## config.mk

```make
export PLATFORM = ihp-sg13g2
export DESIGN_NAME = ace_interconnect_responder
export DESIGN_NICKNAME = d
export VERILOG_FILES = /design/src/rtl/ace_ic_pkg.sv /design/src/rtl/ace_ic_lat_counter.sv /design/src/rtl/ace_interconnect_responder.sv
export SDC_FILE = /design/constraint.sdc
export NUM_CORES = 1
export LEC_CHECK = 0
export BUFFER_PORTS_ARGS = -buffer_cell sg13g2_buf_2
export CORE_AREA = 25 25 88 91
export CTS_CLUSTER_DIAMETER = 100
export DETAILED_ROUTE_END_ITERATION = 7
export DIE_AREA = 0 0 113 116
export HOLD_SLACK_MARGIN = 0.08
export SYNTH_ARGS = -nofsm -noshare
export SYNTH_HDL_FRONTEND = slang
export SYNTH_SLANG_ARGS = --single-unit
```

## constraint.sdc

```tcl
create_clock -name clk -period 1.3 [get_ports clk]
set_clock_uncertainty 0.2 [all_clocks]
set_input_delay 0.195 -clock clk [delete_from_list [all_inputs] [get_ports clk]]
set_output_delay 0.195 -clock clk [all_outputs]
set_load 0.03 [all_outputs]
```

## src/rtl/ace_ic_pkg.sv

```systemverilog
// Shared types and constants for the single-port ACE interconnect responder.
// Holds the FSM state encoding, snoop type codes and small helper functions.
package ace_ic_pkg;

    typedef enum logic [3:0] {
        IDLE,
        W_WAIT,
        MEM_WR,
        B_RESP,
        SNOOP_AC,
        SNOOP_CR,
        SNOOP_CD,
        MEM_RD,
        R_RESP
    } ace_ic_state_e;

    localparam logic [1:0] SNP_NOSNOOP    = 2'b00;
    localparam logic [1:0] SNP_READSHARED = 2'b01;
    localparam logic [1:0] SNP_MAKEUNIQUE = 2'b10;

    // The reserved encoding 2'b11 behaves exactly like ReadNoSnoop.
    function automatic logic [1:0] norm_snoop(input logic [1:0] s);
        return (s == 2'b11) ? SNP_NOSNOOP : s;
    endfunction

    function automatic int unsigned lat_width(input int unsigned lat);
        return (lat == 0) ? 1 : $clog2(lat + 1);
    endfunction

endpackage

```

## src/rtl/ace_ic_lat_counter.sv

```systemverilog
// Memory latency timer shared by the read and write memory phases.
// start loads 1; done is high once the count has reached MEM_LAT.
module ace_ic_lat_counter
    import ace_ic_pkg::*;
#(
    parameter int unsigned MEM_LAT = 4
) (
    input  logic clk,
    input  logic rst,
    input  logic start,
    output logic done
);

    localparam int unsigned CW = lat_width(MEM_LAT);

    logic [CW-1:0] cnt;

    // NOTE: sequential state is always assigned with <= so every flop samples
    // the pre-edge values of its inputs, independent of statement order.
    always_ff @(posedge clk) begin
        if (rst) begin
            cnt <= '0;
        end else if (start) begin
            cnt <= CW'(1);
        end else if (cnt != CW'(MEM_LAT)) begin
            cnt <= cnt + CW'(1);
        end
    end

    assign done = (cnt == CW'(MEM_LAT));

endmodule

```

## src/rtl/ace_interconnect_responder.sv

```systemverilog
// Responder end of a cache-side ACE link: serves reads (with optional peer snoop)
// and write-cleans from one master, one transaction at a time, as a Moore FSM.
module ace_interconnect_responder
    import ace_ic_pkg::*;
#(
    parameter int unsigned MEM_LAT = 4
) (
    input  logic       clk,
    input  logic       rst,
    input  logic       AR_VALID,
    output logic       AR_READY,
    input  logic [1:0] ar_snoop,
    output logic       R_VALID,
    input  logic       R_READY,
    output logic       R_okay,
    input  logic       AW_VALID,
    output logic       AW_READY,
    input  logic       W_VALID,
    output logic       W_READY,
    output logic       B_VALID,
    input  logic       B_READY,
    output logic       B_okay,
    output logic       AC_VALID,
    input  logic       AC_READY,
    output logic [1:0] ac_snoop,
    input  logic       CR_VALID,
    output logic       CR_READY,
    input  logic       cr_data_transfer,
    input  logic       cr_error,
    input  logic       CD_VALID,
    output logic       CD_READY,
    output logic       busy
);

    localparam bit BYPASS = (MEM_LAT == 0);

    ace_ic_state_e state_q, state_d;
    logic [1:0]    snoop_q;
    logic          err_q;
    logic          ready_q;
    logic          lat_start;
    logic          lat_done;
    logic [1:0]    ar_type;

    assign ar_type = norm_snoop(ar_snoop);

    always_ff @(posedge clk) begin
        if (rst) begin
            state_q <= IDLE;
        end else begin
            state_q <= state_d;
        end
    end

    // NOTE: state_d gets its default before the case so every path assigns it
    // and no latch is inferred.
    always_comb begin
        state_d = state_q;
        unique case (state_q)
            IDLE: begin
                if (ready_q) begin
                    if (AW_VALID) begin
                        state_d = W_WAIT;
                    end else if (AR_VALID) begin
                        if (ar_type == SNP_READSHARED || ar_type == SNP_MAKEUNIQUE) begin
                            state_d = SNOOP_AC;
                        end else begin
                            state_d = BYPASS ? R_RESP : MEM_RD;
                        end
                    end
                end
            end
            W_WAIT:   if (W_VALID)  state_d = BYPASS ? B_RESP : MEM_WR;
            MEM_WR:   if (lat_done) state_d = B_RESP;
            B_RESP:   if (B_READY)  state_d = IDLE;
            SNOOP_AC: if (AC_READY) state_d = SNOOP_CR;
            SNOOP_CR: begin
                if (CR_VALID) begin
                    if (cr_data_transfer) begin
                        state_d = SNOOP_CD;
                    end else if (snoop_q == SNP_READSHARED) begin
                        state_d = BYPASS ? R_RESP : MEM_RD;
                    end else begin
                        state_d = R_RESP;
                    end
                end
            end
            SNOOP_CD: if (CD_VALID) state_d = R_RESP;
            MEM_RD:   if (lat_done) state_d = R_RESP;
            R_RESP:   if (R_READY)  state_d = IDLE;
            default:  state_d = IDLE;
        endcase
    end

    // ready_q holds the address channels closed for the first cycle after reset.
    always_ff @(posedge clk) begin
        if (rst) begin
            snoop_q <= SNP_NOSNOOP;
            err_q   <= 1'b0;
            ready_q <= 1'b0;
        end else begin
            ready_q <= 1'b1;
            if (state_q == IDLE && ready_q && !AW_VALID && AR_VALID) begin
                snoop_q <= ar_type;
            end
            if (state_q == SNOOP_CR && CR_VALID) begin
                err_q <= cr_error;
            end else if (state_q == R_RESP && R_READY) begin
                err_q <= 1'b0;
            end
        end
    end

    assign lat_start = (state_d == MEM_RD || state_d == MEM_WR) && (state_d != state_q);

    ace_ic_lat_counter #(
        .MEM_LAT(MEM_LAT)
    ) u_lat (
        .clk  (clk),
        .rst  (rst),
        .start(lat_start),
        .done (lat_done)
    );

    assign AR_READY = (state_q == IDLE) && ready_q;
    assign AW_READY = (state_q == IDLE) && ready_q;
    assign W_READY  = (state_q == W_WAIT);
    assign B_VALID  = (state_q == B_RESP);
    assign B_okay   = (state_q == B_RESP);
    assign AC_VALID = (state_q == SNOOP_AC);
    assign ac_snoop = snoop_q;
    assign CR_READY = (state_q == SNOOP_CR);
    assign CD_READY = (state_q == SNOOP_CD);
    assign R_VALID  = (state_q == R_RESP);
    assign R_okay   = (state_q == R_RESP) && !err_q;
    assign busy     = (state_q != IDLE);

endmodule

```

* Word-level counts from Yosys, hierarchy flattened
Cells that the tools add are included.
** Word-level totals
- Logic and storage cells :: 61
- Register bits :: 11
- Output and inout bits :: 13
** Cells by class
- Multiplexer cells :: 21
- Add/subtract/negate cells :: 1
- Equality and inequality tests :: 17
- Reduce and logical (&&, ||, !) cells :: 16
** Operators with widths (count)
- $mux 4 :: 13
- $pmux 4 s9 :: 1
- $eq 4x3->1 const B :: 5
- $eq 4x2->1 const B :: 3
- $logic_and 1x1->1 :: 7
- $mux 1 :: 5
- $eq 2x1->1 const B :: 2
- $eq 2x2->1 const B :: 2
- $eq 4x1->1 const B :: 1
- $eq 4x4->1 const B :: 1
- $logic_not 4->1 :: 1
- $mux 2 :: 2
- $ne 4x4->1 :: 1
- $reduce_bool 2->1 :: 2
- $reduce_bool 4->1 :: 1
- $add 3x1->3 const B :: 1
- $eq 3x3->1 const B :: 1
- $ne 3x3->1 const B :: 1
- $logic_not 1->1 :: 2
- $logic_or 1x1->1 :: 2
- $reduce_or 2->1 :: 1

* Longest topological paths before layout
Gate-level depths: netlist of the first run.
- Depth after elaboration :: 13
- Gate-level depth with buffers :: 8
- Depth with buffers taken out :: 7

* By module
Synthesis of the first run repeated with hierarchy kept, for this count alone.
** Unflattened totals
- Cells, all modules :: 110
- Area, all modules :: 1514.8 µm²
** By module, submodules not included
- ace_interconnect_responder :: area each 1257.2 µm², cells an instance 96, instances 1
- ace_ic_lat_counter :: area each 257.6 µm², cells an instance 14, instances 1

* Worst setup path after synthesis of the first run
No wires, ideal clock.
- Path kind :: register to output
- Start point :: register state_q[3]
- End point :: output R_okay
- Required time :: 0.905 ns
- Setup slack :: -0.309 ns
- Arrival time :: 1.214 ns
- Cell stages (with the launch flop) :: 4
- Path buffers :: 0
- Cells stage by stage :: dfrbpq_1 -> inv_1 -> nor4_1 -> nor2b_1
** On the way
- Longest elaborated chain between the ends :: 2
** RTL lines
- from (decl) :: RTL line ace_interconnect_responder.sv:37 : ace_ic_state_e state_q, state_d;
- from (signal assigned) :: RTL line ace_interconnect_responder.sv:51 : state_q <= state_d;
- $eq 4x4->1
- via R_VALID :: RTL line ace_interconnect_responder.sv:13 : output logic R_VALID,
- $logic_and 1x1->1 :: RTL line ace_interconnect_responder.sv:135 : assign R_okay = (state_q == R_RESP) && !err_q;
- to (decl) :: RTL line ace_interconnect_responder.sv:15 : output logic R_okay,
The timed path passes the listed nets, and every way through them passes these cells.

* Worst setup path after layout of the first run
- Start point :: register state_q[3]
- End point :: register u_lat.cnt[1]
** On the way
- Longest elaborated chain between the ends :: 8
** RTL lines
- $mux 4 :: RTL line ace_interconnect_responder.sv:64 : end else if (AR_VALID) begin
- $mux 4 :: RTL line ace_interconnect_responder.sv:62 : if (AW_VALID) begin
- $mux 4 :: RTL line ace_interconnect_responder.sv:61 : if (ready_q) begin
- $pmux 4 s9 :: RTL line ace_interconnect_responder.sv:59 : unique case (state_q)
- $eq 4x3->1 / $eq 4x2->1 (equally long branches) :: RTL line ace_interconnect_responder.sv:114 : assign lat_start = (state_d == MEM_RD || state_d == MEM_WR) && (state_d != state_q);
- $logic_or 1x1->1 :: RTL line ace_interconnect_responder.sv:114
- $logic_and 1x1->1 * :: RTL line ace_interconnect_responder.sv:114
- $reduce_or 2->1 (no source line) *
- to (signal assigned) :: RTL line ace_ic_lat_counter.sv:26 : cnt <= cnt + CW'(1);
- to (decl) :: RTL line ace_ic_lat_counter.sv:16 : logic [CW-1:0] cnt;
Every way passes the cells marked *; elsewhere a longest branch is shown, timed or not.
A chain may end at the register's enable or synchronous reset.

==> flow_summary.yaml, run 1 <==
die:
  die-height_um: 116
  dieArea_mm2: 0.01311
  io_pins: 27
  core_mm2: 0.004010
  start_util: 0.3606
  taps: 0
  fp-row-count: 17
  dieWidth_um: 113
setup_path:
  cp_slowest_stage_delay_ps: 210
  crit_arrival_ps: 1340
  r2r_slack_ps: -180
  r2r-start: "state_q[3]"
  crit_path_cell_trace: "buf_2, nor4_2, and2_2, nand3b_1, buf_2, o21ai_1, and4_1, nor4_1"
  critPathSlowestCell: "dfrbpq_2"
  crit_family: "simple AND/OR/NAND/NOR gates"
  path_buf_inv: 2
  critPathMaxFanout: 2
  cp.required_ps: 1160
  crit_type: "register to register"
  worstReg2RegEnd: "u_lat.cnt[1]"
  critPathMostFrequentCell: "buf_2"
  path_depth: 8
  r2r_cells: 8
  worstSetupEndpointType: "register"
  critPathLaunchType: "register"
clock_tree:
  clk_path_buf_depth: 2
  htreeDepth: 1
  cts.sink_count: 11
  clk_latency_ps: 170
  cts_root_buffer: "buf_2"
  path_clk_slew_ps: 70
  cts_buffers: 3
  tritoncts: "built"
timing:
  setup_violations: 11
  min_period_ps: 1480
  tightest_slew_ps: 174.9
  drv_fanout: 0
  fmax_mhz: 675.6
  period_share: 1.139
  final_hold_viol_count: 0
  layout_setup_ws_ps: -180.2
  slew_violations: 0
  grt_setup_unrepaired: "true"
  max-slew-margin-rel: 0.9302
  finalSetupTns_ps: -1081
place:
  dpl.cell_count: 167
  hpwl_um: 3068
  io_buffer_count: 26
  gp_congestion: 0.5022
final_layout:
  final_nets: 204
  fin_cells: 189
  area_growth_pct: 75.53
  final_core_util: 0.6330
  drive_gt1_frac: 0.4233
  num_antenna_cells: 0
run:
  drv_cap: 0
power:
  cellPowerDensity_mw_per_mm2: 382.7
  power_leakage_nw: 112.3
  ir_worst_vdd_mv: 4.220
  total_power_mw: 0.9715
route:
  dr.first_iter.drc_count: 107
  routed_wl_um: 4349
  dr.pass1.iters: 4
  vias: 1003
  drc: 0
  wl_per_cell_um: 23.01
  viasPerCell: 5.307
  ant_nets: 0
logic_synthesis:
  syn_avg_cell_area_um2: 14.04
  synth_area_leaders: "dfrbpq_1 37%, a21oi_1 5.0%, nor2_1 5.0%"
  synthCells: 103
  syn_area_mm2: 0.001446
  yosysWarningCount: 1
  synth_seq_area_share: 0.3727
  synth_top_area_share: 0.3727
  synth_area_leader_cell: "dfrbpq_1"
  synth_cell_types: 31
  ys.flop_type: "dfrbpq_1"
  synth.ff_latch_count: 11
run_status:
  violations: "setup timing"
  status: "finished with violations"
hold_path:
  min_path_cells: 3
  hold_path_class: "input pin to register"
  hold_end: "u_lat.cnt[2]"
  hold_start: "W_VALID"
global_route:
  grtUsageTotal: 0.04477
  grt_overflow: 0
  grt_pass1_wl_um: 6400
  grt_max_degree: 8
  grt_pass1_vias: 1004
  antenna_found_initial: 0
-- layout make-up --
type                    instances  area (µm²)
inverters                       8       67.13
multi-input cells              77       870.9
clock buffers                   3       27.22
fillers                       223        1471
clock inverters                 1       5.443
flip-flops and latches         11       547.9
repair buffers                 78       939.9
tie cells                      11       79.83
-- metal layers --
metal,track usage,up-vias,routed length [µm]
Metal3,0.05879,35,1627
Metal1,-,520,-
Metal2,0.1255,448,2525
Metal4,0.001758,0,196
Metal5,0,-,0
-- state kept, by name, summed over array words and instances (netlist names) --
name       count
err_q          1
u_lat.cnt      3
state_q        4
ready_q        1
ac_snoop       2
-- tightest hold or removal path: stages --
cell and delay, ps:
buf_2 70, and2_1 120, nor4_2 50
-- layout by cell type, fill, tap and decap left out, drive strengths merged, types with 2 or more instances in the layout --
cell,synthesis,routed
a21o,4,4
a21oi,9,9
a22oi,2,2
and2,4,4
and3,2,2
buf,6,75
dfrbpq,11,11
dlygate4sd3,0,6
inv,8,9
nand2,8,8
nand2b,5,5
nand3,4,4
nand3b,2,2
nor2,11,11
nor2b,2,2
nor3,7,7
nor4,5,5
o21ai,5,5
tiehi,1,11
xnor2,2,2
-- report_power, final --
group	switching (mW)	internal, mW
logic	0.152	0.190
registers	0.0175	0.486
clock network	0.0766	0.0486
-- worst max-delay path by stage --
stage | endpoint | from | slack (ps)
6_report | u_lat.cnt[1] | state_q[3] | -180
5_1_grt | u_lat.cnt[1] | state_q[1] | -250
4_1_cts | u_lat.cnt[1] | state_q[1] | -80
3_5_place_dp | u_lat.cnt[2] | CR_VALID | -120
3_3_place_gp | ac_snoop[1] | state_q[0] | -30
2_1_floorplan | u_lat.cnt[1] | state_q[1] | -60
-- through the flow --
step / hold WS, ps / cell area (µm²) / setup slack, ps
global placement: 94.41 / 1954 / -34.81
detailed placement: 99.36 / 1954 / -120.8
CTS: 85.59 / 2286 / -80.25
global route: 98.52 / 2538 / -245.5
floorplan: 82.19 / 1540 / -64.33
finish: 99.70 / 2538 / -180.2
-- cell usage after synthesis (all sizes together), types with 4 or more instances --
master  instances
nor4            5
inv             8
buf             6
nand2b          5
nand3           4
nor3            7
a21oi           9
and2            4
nand2           8
nor2           11
o21ai           5
a21o            4
dfrbpq         11
-- cells by family (layout without fill, tap and decap cells) --
group	Yosys count	after routing	share of synthesized area
XOR/XNOR	3	3	0.03011
other	1	11	0.005019
AO/OA/AOI/OAI	21	21	0.1518
buffers and inverters	14	90	0.08783
multiplexers	1	1	0.01380
AND/OR/NAND/NOR	52	52	0.3388
flip-flops	11	11	0.3727
-- what timing repair did --
action | in CTS | in global routing
pin swaps | 5 | 8
setup buffers | 8 | 8
endpoints found under the setup margin | 16 | 19
resized for setup | 27 | 33
endpoints found under the hold margin | 8 | 0
hold buffers | 6 | 0
Note: power is estimated with default switching activity, not from simulation.
==> run 2: changes to the inputs <==
--- a/config.mk
+++ b/config.mk
@@ -6,11 +6,14 @@
 export NUM_CORES = 1
 export LEC_CHECK = 0
 export BUFFER_PORTS_ARGS = -buffer_cell sg13g2_buf_2
-export CORE_AREA = 25 25 88 91
+export CELL_PAD_IN_SITES_DETAIL_PLACEMENT = 1
+export CELL_PAD_IN_SITES_GLOBAL_PLACEMENT = 2
+export CORE_MARGIN = 25
+export CORE_UTILIZATION = 28
 export CTS_CLUSTER_DIAMETER = 100
 export DETAILED_ROUTE_END_ITERATION = 7
-export DIE_AREA = 0 0 113 116
 export HOLD_SLACK_MARGIN = 0.08
+export PLACE_DENSITY_LB_ADDON = 0.1
 export SYNTH_ARGS = -nofsm -noshare
 export SYNTH_HDL_FRONTEND = slang
 export SYNTH_SLANG_ARGS = --single-unit
==> flow_summary.yaml, run 2 (synthesis results as in run 1) <==
die:
  die-height_um: 121.9
  taps: 0
  io_pins: 27
  start_util: 0.2992
  fp-row-count: 18
  core_mm2: 0.004834
  dieArea_mm2: 0.01485
  dieWidth_um: 121.9
setup_path:
  crit_type: "register to register"
  critPathLaunchType: "register"
  crit_arrival_ps: 1290
  worstSetupEndpointType: "register"
  cp.required_ps: 1140
  critPathMaxFanout: 7
clock_tree:
  clk_path_buf_depth: 2
  cts_buffers: 3
  htreeDepth: 1
  cts_root_buffer: "buf_4"
  tritoncts: "built"
  path_clk_slew_ps: 50
  cts.sink_count: 11
  clk_latency_ps: 170
power:
  ir_worst_vdd_mv: 2.425
  power_leakage_nw: 136.0
  netSwitchingFraction: 0.2453
  internal-power_mw: 0.7685
  total_power_mw: 1.018
  power.switching_mw: 0.2498
  combPwrFrac: 0.341
  p_clk_frac: 0.162
  cellPowerDensity_mw_per_mm2: 384.4
  seq_power_share: 0.497
final_layout:
  layout_common_cells: "38 x buf_1, 24 x buf_2, 15 x buf_8, 11 x tiehi, 9 x nor2_1"
  multi_input_area_um2: 834.6
  mostFrequentLayoutCell: "buf_1"
  regMostFlops: "state_q"
  n_fill_cell: 361
  largest_reg_flops: 4
  seq_area_um2: 546.1
  num_antenna_cells: 0
  area_growth_pct: 83.19
  final_nets: 214
  drive_gt1_frac: 0.3518
  design_area_mm2: 0.002649
  fin_cells: 199
timing:
  holdWs_ps: 106.4
  layout_setup_ws_ps: -141.4
  final_hold_viol_count: 0
  setup_violations: 12
  min_period_ps: 1441
  tightest_slew_ps: 212.0
  slew_violations: 0
  drv_fanout: 0
  period_share: 1.109
  fmax_mhz: 693.8
  max-slew-margin-rel: 0.9154
  grt_setup_unrepaired: "true"
run_status:
  status: "finished with violations"
  violations: "setup timing"
global_route:
  grt_max_degree: 8
  antenna_found_initial: 0
  grtUsageTotal: 0.04416
  grt_overflow: 0
  grt_pass1_vias: 1084
  grt_pass1_wl_um: 7128
route:
  ant_nets: 0
  wl_metal4_um: 68
  viasPerCell: 5.126
  vias: 1020
  wl_metal2_um: 2894
  routed_wl_um: 4672
  dr.first_iter.drc_count: 20
  dr.pass1.iters: 4
  wl_metal3_um: 1709
  wl_per_cell_um: 23.48
  drc: 0
run:
  drv_cap: 0
place:
  hpwl_um: 3433
  place_ws_ps: -137.3
  io_buffer_count: 26
  dpl-instance-area_mm2: 0.001994
  gp_congestion: 0.4780
  dpl.cell_count: 168
hold_path:
  hold_path_class: "input pin to register"
run 2: layer usage:
metal | GRT usage | part of all wire | vias up
Metal1 | - | - | 548
Metal2 | 0.1261 | 0.62 | 462
Metal3 | 0.05878 | 0.37 | 10
Metal4 | 0 | 0.015 | 0
Metal5 | 0 | 0 | -
run 2: layout make-up:
type                       instances  share of cell area
inverter                           8             0.02192
multi-input combinational         77              0.3151
sequential                        11              0.2062
clock inverter                     1            0.002055
tie                               11             0.03014
timing repair buffer              88              0.4082
clock buffer                       3             0.01644
run 2: power by group through the flow:
stage / clock, mW / combinational (mW) / sequential, mW
after floorplan: 0 / 0.140 / 0.506
after global placement: 0 / 0.222 / 0.511
after detailed placement: 0 / 0.228 / 0.512
after CTS: 0.176 / 0.293 / 0.507
after global routing: 0.190 / 0.376 / 0.508
final: 0.165 / 0.347 / 0.507
run 2: timing repair:
item	CTS	global route
hold buffers	6	1
gates resized for setup	24	28
hold endpoints to repair	7	1
setup buffers	17	10
endpoints found under the setup margin	15	20
pin swaps	6	12
run 2: stage by stage:
stage | utilization | setup TNS, ps
3_3_place_gp | 0.4125 | -107.2
5_1_grt | 0.5480 | -2283
4_1_cts | 0.5056 | -641.1
2_1_floorplan | - | -293.3
3_5_place_dp | 0.4125 | -384.6
6_report | 0.5480 | -769.3
run 2: path summary, 6_finish.rpt:
path | start | end | slack, ps | cells past startpoint
max | state_q[1] | u_lat.cnt[0] | -140 | 8
min | W_VALID | u_lat.cnt[2] | 110 | 3
max reg2reg | state_q[1] | u_lat.cnt[0] | -140 | 8
min reg2reg | err_q | err_q | 120 | 2
run 2: critical path: stages (launching register included):
cell,delay (ps)
dfrbpq_2,230
nand2b_1,110
nand3b_1,130
a21oi_2,100
a221oi_1,50
buf_2,110
o21ai_1,120
nand4_1,160
a21oi_1,90
==> run 3: changes to the inputs <==
--- a/config.mk
+++ b/config.mk
@@ -5,6 +5,7 @@
 export SDC_FILE = /design/constraint.sdc
 export NUM_CORES = 1
 export LEC_CHECK = 0
+export ABC_CLOCK_PERIOD_IN_PS = 1300
 export BUFFER_PORTS_ARGS = -buffer_cell sg13g2_buf_2
 export CELL_PAD_IN_SITES_DETAIL_PLACEMENT = 1
 export CELL_PAD_IN_SITES_GLOBAL_PLACEMENT = 2
@@ -16,4 +17,5 @@
 export PLACE_DENSITY_LB_ADDON = 0.1
 export SYNTH_ARGS = -nofsm -noshare
 export SYNTH_HDL_FRONTEND = slang
+export SYNTH_HIERARCHICAL = 1
 export SYNTH_SLANG_ARGS = --single-unit
==> flow_summary.yaml, run 3 <==
run_status:
  status: "finished with violations"
  violations: "setup timing"
power:
  cellPowerDensity_mw_per_mm2: 430.4
  ir_worst_vdd_mv: 3.808
  power_leakage_nw: 161.9
logic_synthesis:
  yosysMostFrequentCell: "dfrbpq_1"
  ys.flop_type: "dfrbpq_1"
  syn_area_mm2: 0.001515
  synth_comb_area_leader: "simple AND/OR/NAND/NOR gates"
  yosysWarningCount: 4
  synthMuxAreaShare: 0
  synthTopCellsByCount: "11 x dfrbpq_1, 8 x a21oi_1"
  synth_xor_area_frac: 0.02875
  synthCells: 110
  synthSimpleGateAreaFrac: 0.3917
  syn_avg_cell_area_um2: 13.77
  synth_top_area_share: 0.3557
  synth_cell_types: 33
  synth_area_leader_cell: "dfrbpq_1"
  synth_area_leaders: "dfrbpq_1 36%, nand3b_1 5.0%, a21oi_1 4.8%"
  synth.ff_latch_count: 11
  synth_seq_area_share: 0.3557
  synth-compound-area-share: 0.1436
clock_tree:
  cts.sink_count: 11
  htreeDepth: 1
  tritoncts: "built"
  cts_root_buffer: "buf_4"
  cts_buffers: 3
  path_clk_slew_ps: 50
  clk_path_buf_depth: 2
  clk_latency_ps: 180
place:
  hpwl_um: 3560
  dpl-instance-area_mm2: 0.002087
  io_buffer_count: 26
  gp_congestion: 0.4870
  place_ws_ps: -260.3
hold_path:
  hold_path_class: "input pin to register"
  hold_end: "err_q"
  hold_start: "CR_VALID"
  min_path_cells: 4
setup_path:
  cp.required_ps: 1160
  crit_type: "register to register"
  worstReg2RegEnd: "u_lat/cnt[2]"
  critPathLaunchType: "register"
  crit_arrival_ps: 1380
  r2r_slack_ps: -220
  worstSetupStartpoint: "u_lat/cnt[1]"
  worstSetupEndpointType: "register"
  r2r_cells: 11
  critPathMaxFanout: 3
  r2r-start: "u_lat/cnt[1]"
timing:
  setup_violations: 13
  grt_setup_unrepaired: "true"
  layout_setup_ws_ps: -218.6
  final_hold_viol_count: 0
  min_period_ps: 1519
  max-slew-margin-rel: 0.9304
  period_share: 1.168
  fmax_mhz: 658.5
  finalSetupTns_ps: -1402
  tightest_slew_ps: 174.6
  drv_fanout: 0
  slew_violations: 0
global_route:
  grt_max_degree: 9
  busiest_layer: "Metal2"
  metal2_usage: 0.1158
  antenna_found_initial: 0
  use_metal4: 0
  grtUsageTotal: 0.04216
  grt_pass1_wl_um: 7358
  grt_overflow: 0
  grt_pass1_vias: 1158
  grtUsagemetal3: 0.05946
final_layout:
  num_antenna_cells: 0
  mostFrequentLayoutCell: "buf_1"
  area_growth_pct: 74.25
  largest_reg_flops: 4
  regMostFlops: "state_q"
  final_nets: 223
  design_area_mm2: 0.002640
  layout_common_cells: "47 x buf_1, 25 x buf_2, 14 x buf_8, 11 x tiehi"
  final_core_util: 0.5038
  drive_gt1_frac: 0.3125
route:
  dr.pass1.iters: 4
  dr.first_iter.drc_count: 69
  wl_per_cell_um: 22.65
  vias: 1104
  drc: 0
  viasPerCell: 5.308
  routed_wl_um: 4712
  ant_nets: 0
die:
  start_util: 0.2891
  dieWidth_um: 123.6
  taps: 0
  fp-row-count: 19
  core_mm2: 0.005240
  io_pins: 27
  die-height_um: 123.6
  dieArea_mm2: 0.01527
run:
  drv_cap: 0
==> run 3: cell types whose count changed after synthesis, sizes merged, moves of 2 or more <==
cell | previous run | this run
nor4 | 5 | 1
nand3b | 2 | 6
a22oi | 2 | 5
and2 | 4 | 2
or4 | 0 | 2
o21ai | 5 | 7
nor2 | 11 | 9
inv | 8 | 5
a21o | 4 | 1
nand2b | 5 | 9
nor2b | 2 | 6
nand3 | 4 | 7
==> run 3: power breakdown <==
part	internal [mW]	switching (mW)
combinational	0.253	0.192
sequential	0.497	0.0189
clock	0.0875	0.0879
total	0.837	0.299
==> run 3: cell families (layout without fill, tap and decap cells) <==
logic type,count (synthesis),after routing
AND/OR/NAND/NOR,60,60
buffers and inverters,12,101
AO/OA/AOI/OAI,22,22
flip-flops,11,11
XOR/XNOR,3,3
other,2,11
==> run 3: cell type report <==
class,count,area [µm²]
multi-input combinational,85,912.6
clock buffer,3,43.55
clock inverter,1,5.443
sequential,11,546.1
timing repair buffer,92,1025
tie,11,79.83
inverter,5,27.22
fill,392,2600
==> run 3: worst max-delay path by stage <==
stage               slack (ps)            to  cells after the start
global placement          -210  u_lat/cnt[0]                     10
finish                    -220  u_lat/cnt[2]                     11
global route              -320  u_lat/cnt[0]                     10
floorplan                 -140  u_lat/cnt[0]                      9
detailed placement        -260  u_lat/cnt[0]                      8
CTS                       -210  u_lat/cnt[0]                     10
==> run 3: per-layer routing <==
layer,share of wire,wire length (µm)
Metal2,0.56,2655
Metal3,0.40,1898
Metal4,0.033,157
Metal5,0,0
==> run 3: critical path: stages (launching register included) <==
cell and delay [ps]:
dfrbpq_1 180, nand2b_2 90, nor2_2 40, buf_1 70
a21oi_1 90, nand4_1 180, o21ai_1 70, nand2b_1 110
a21oi_1 80, o21ai_1 150, buf_1 110, nor3_2 40
==> run 3: per-stage QoR <==
step / cells / total power [mW] / hold WS (ps)
after detailed placement: 180 / 0.8116 / 102.4
final: 208 / 1.136 / 87.07
after floorplan: 119 / 0.6894 / 45.84
after CTS: 205 / 1.099 / 88.62
after global placement: 180 / 0.8040 / 91.84
after global routing: 208 / 1.194 / 110.1
==> run 3: timing repair <==
| item | in CTS | in global routing |
|---|---|---|
| endpoints found under the setup margin | 14 | 19 |
| setup buffers | 16 | 10 |
| hold buffers | 5 | 0 |
| hold endpoints to repair | 5 | 0 |
| pin swaps | 12 | 17 |
| resized for setup | 29 | 23 |
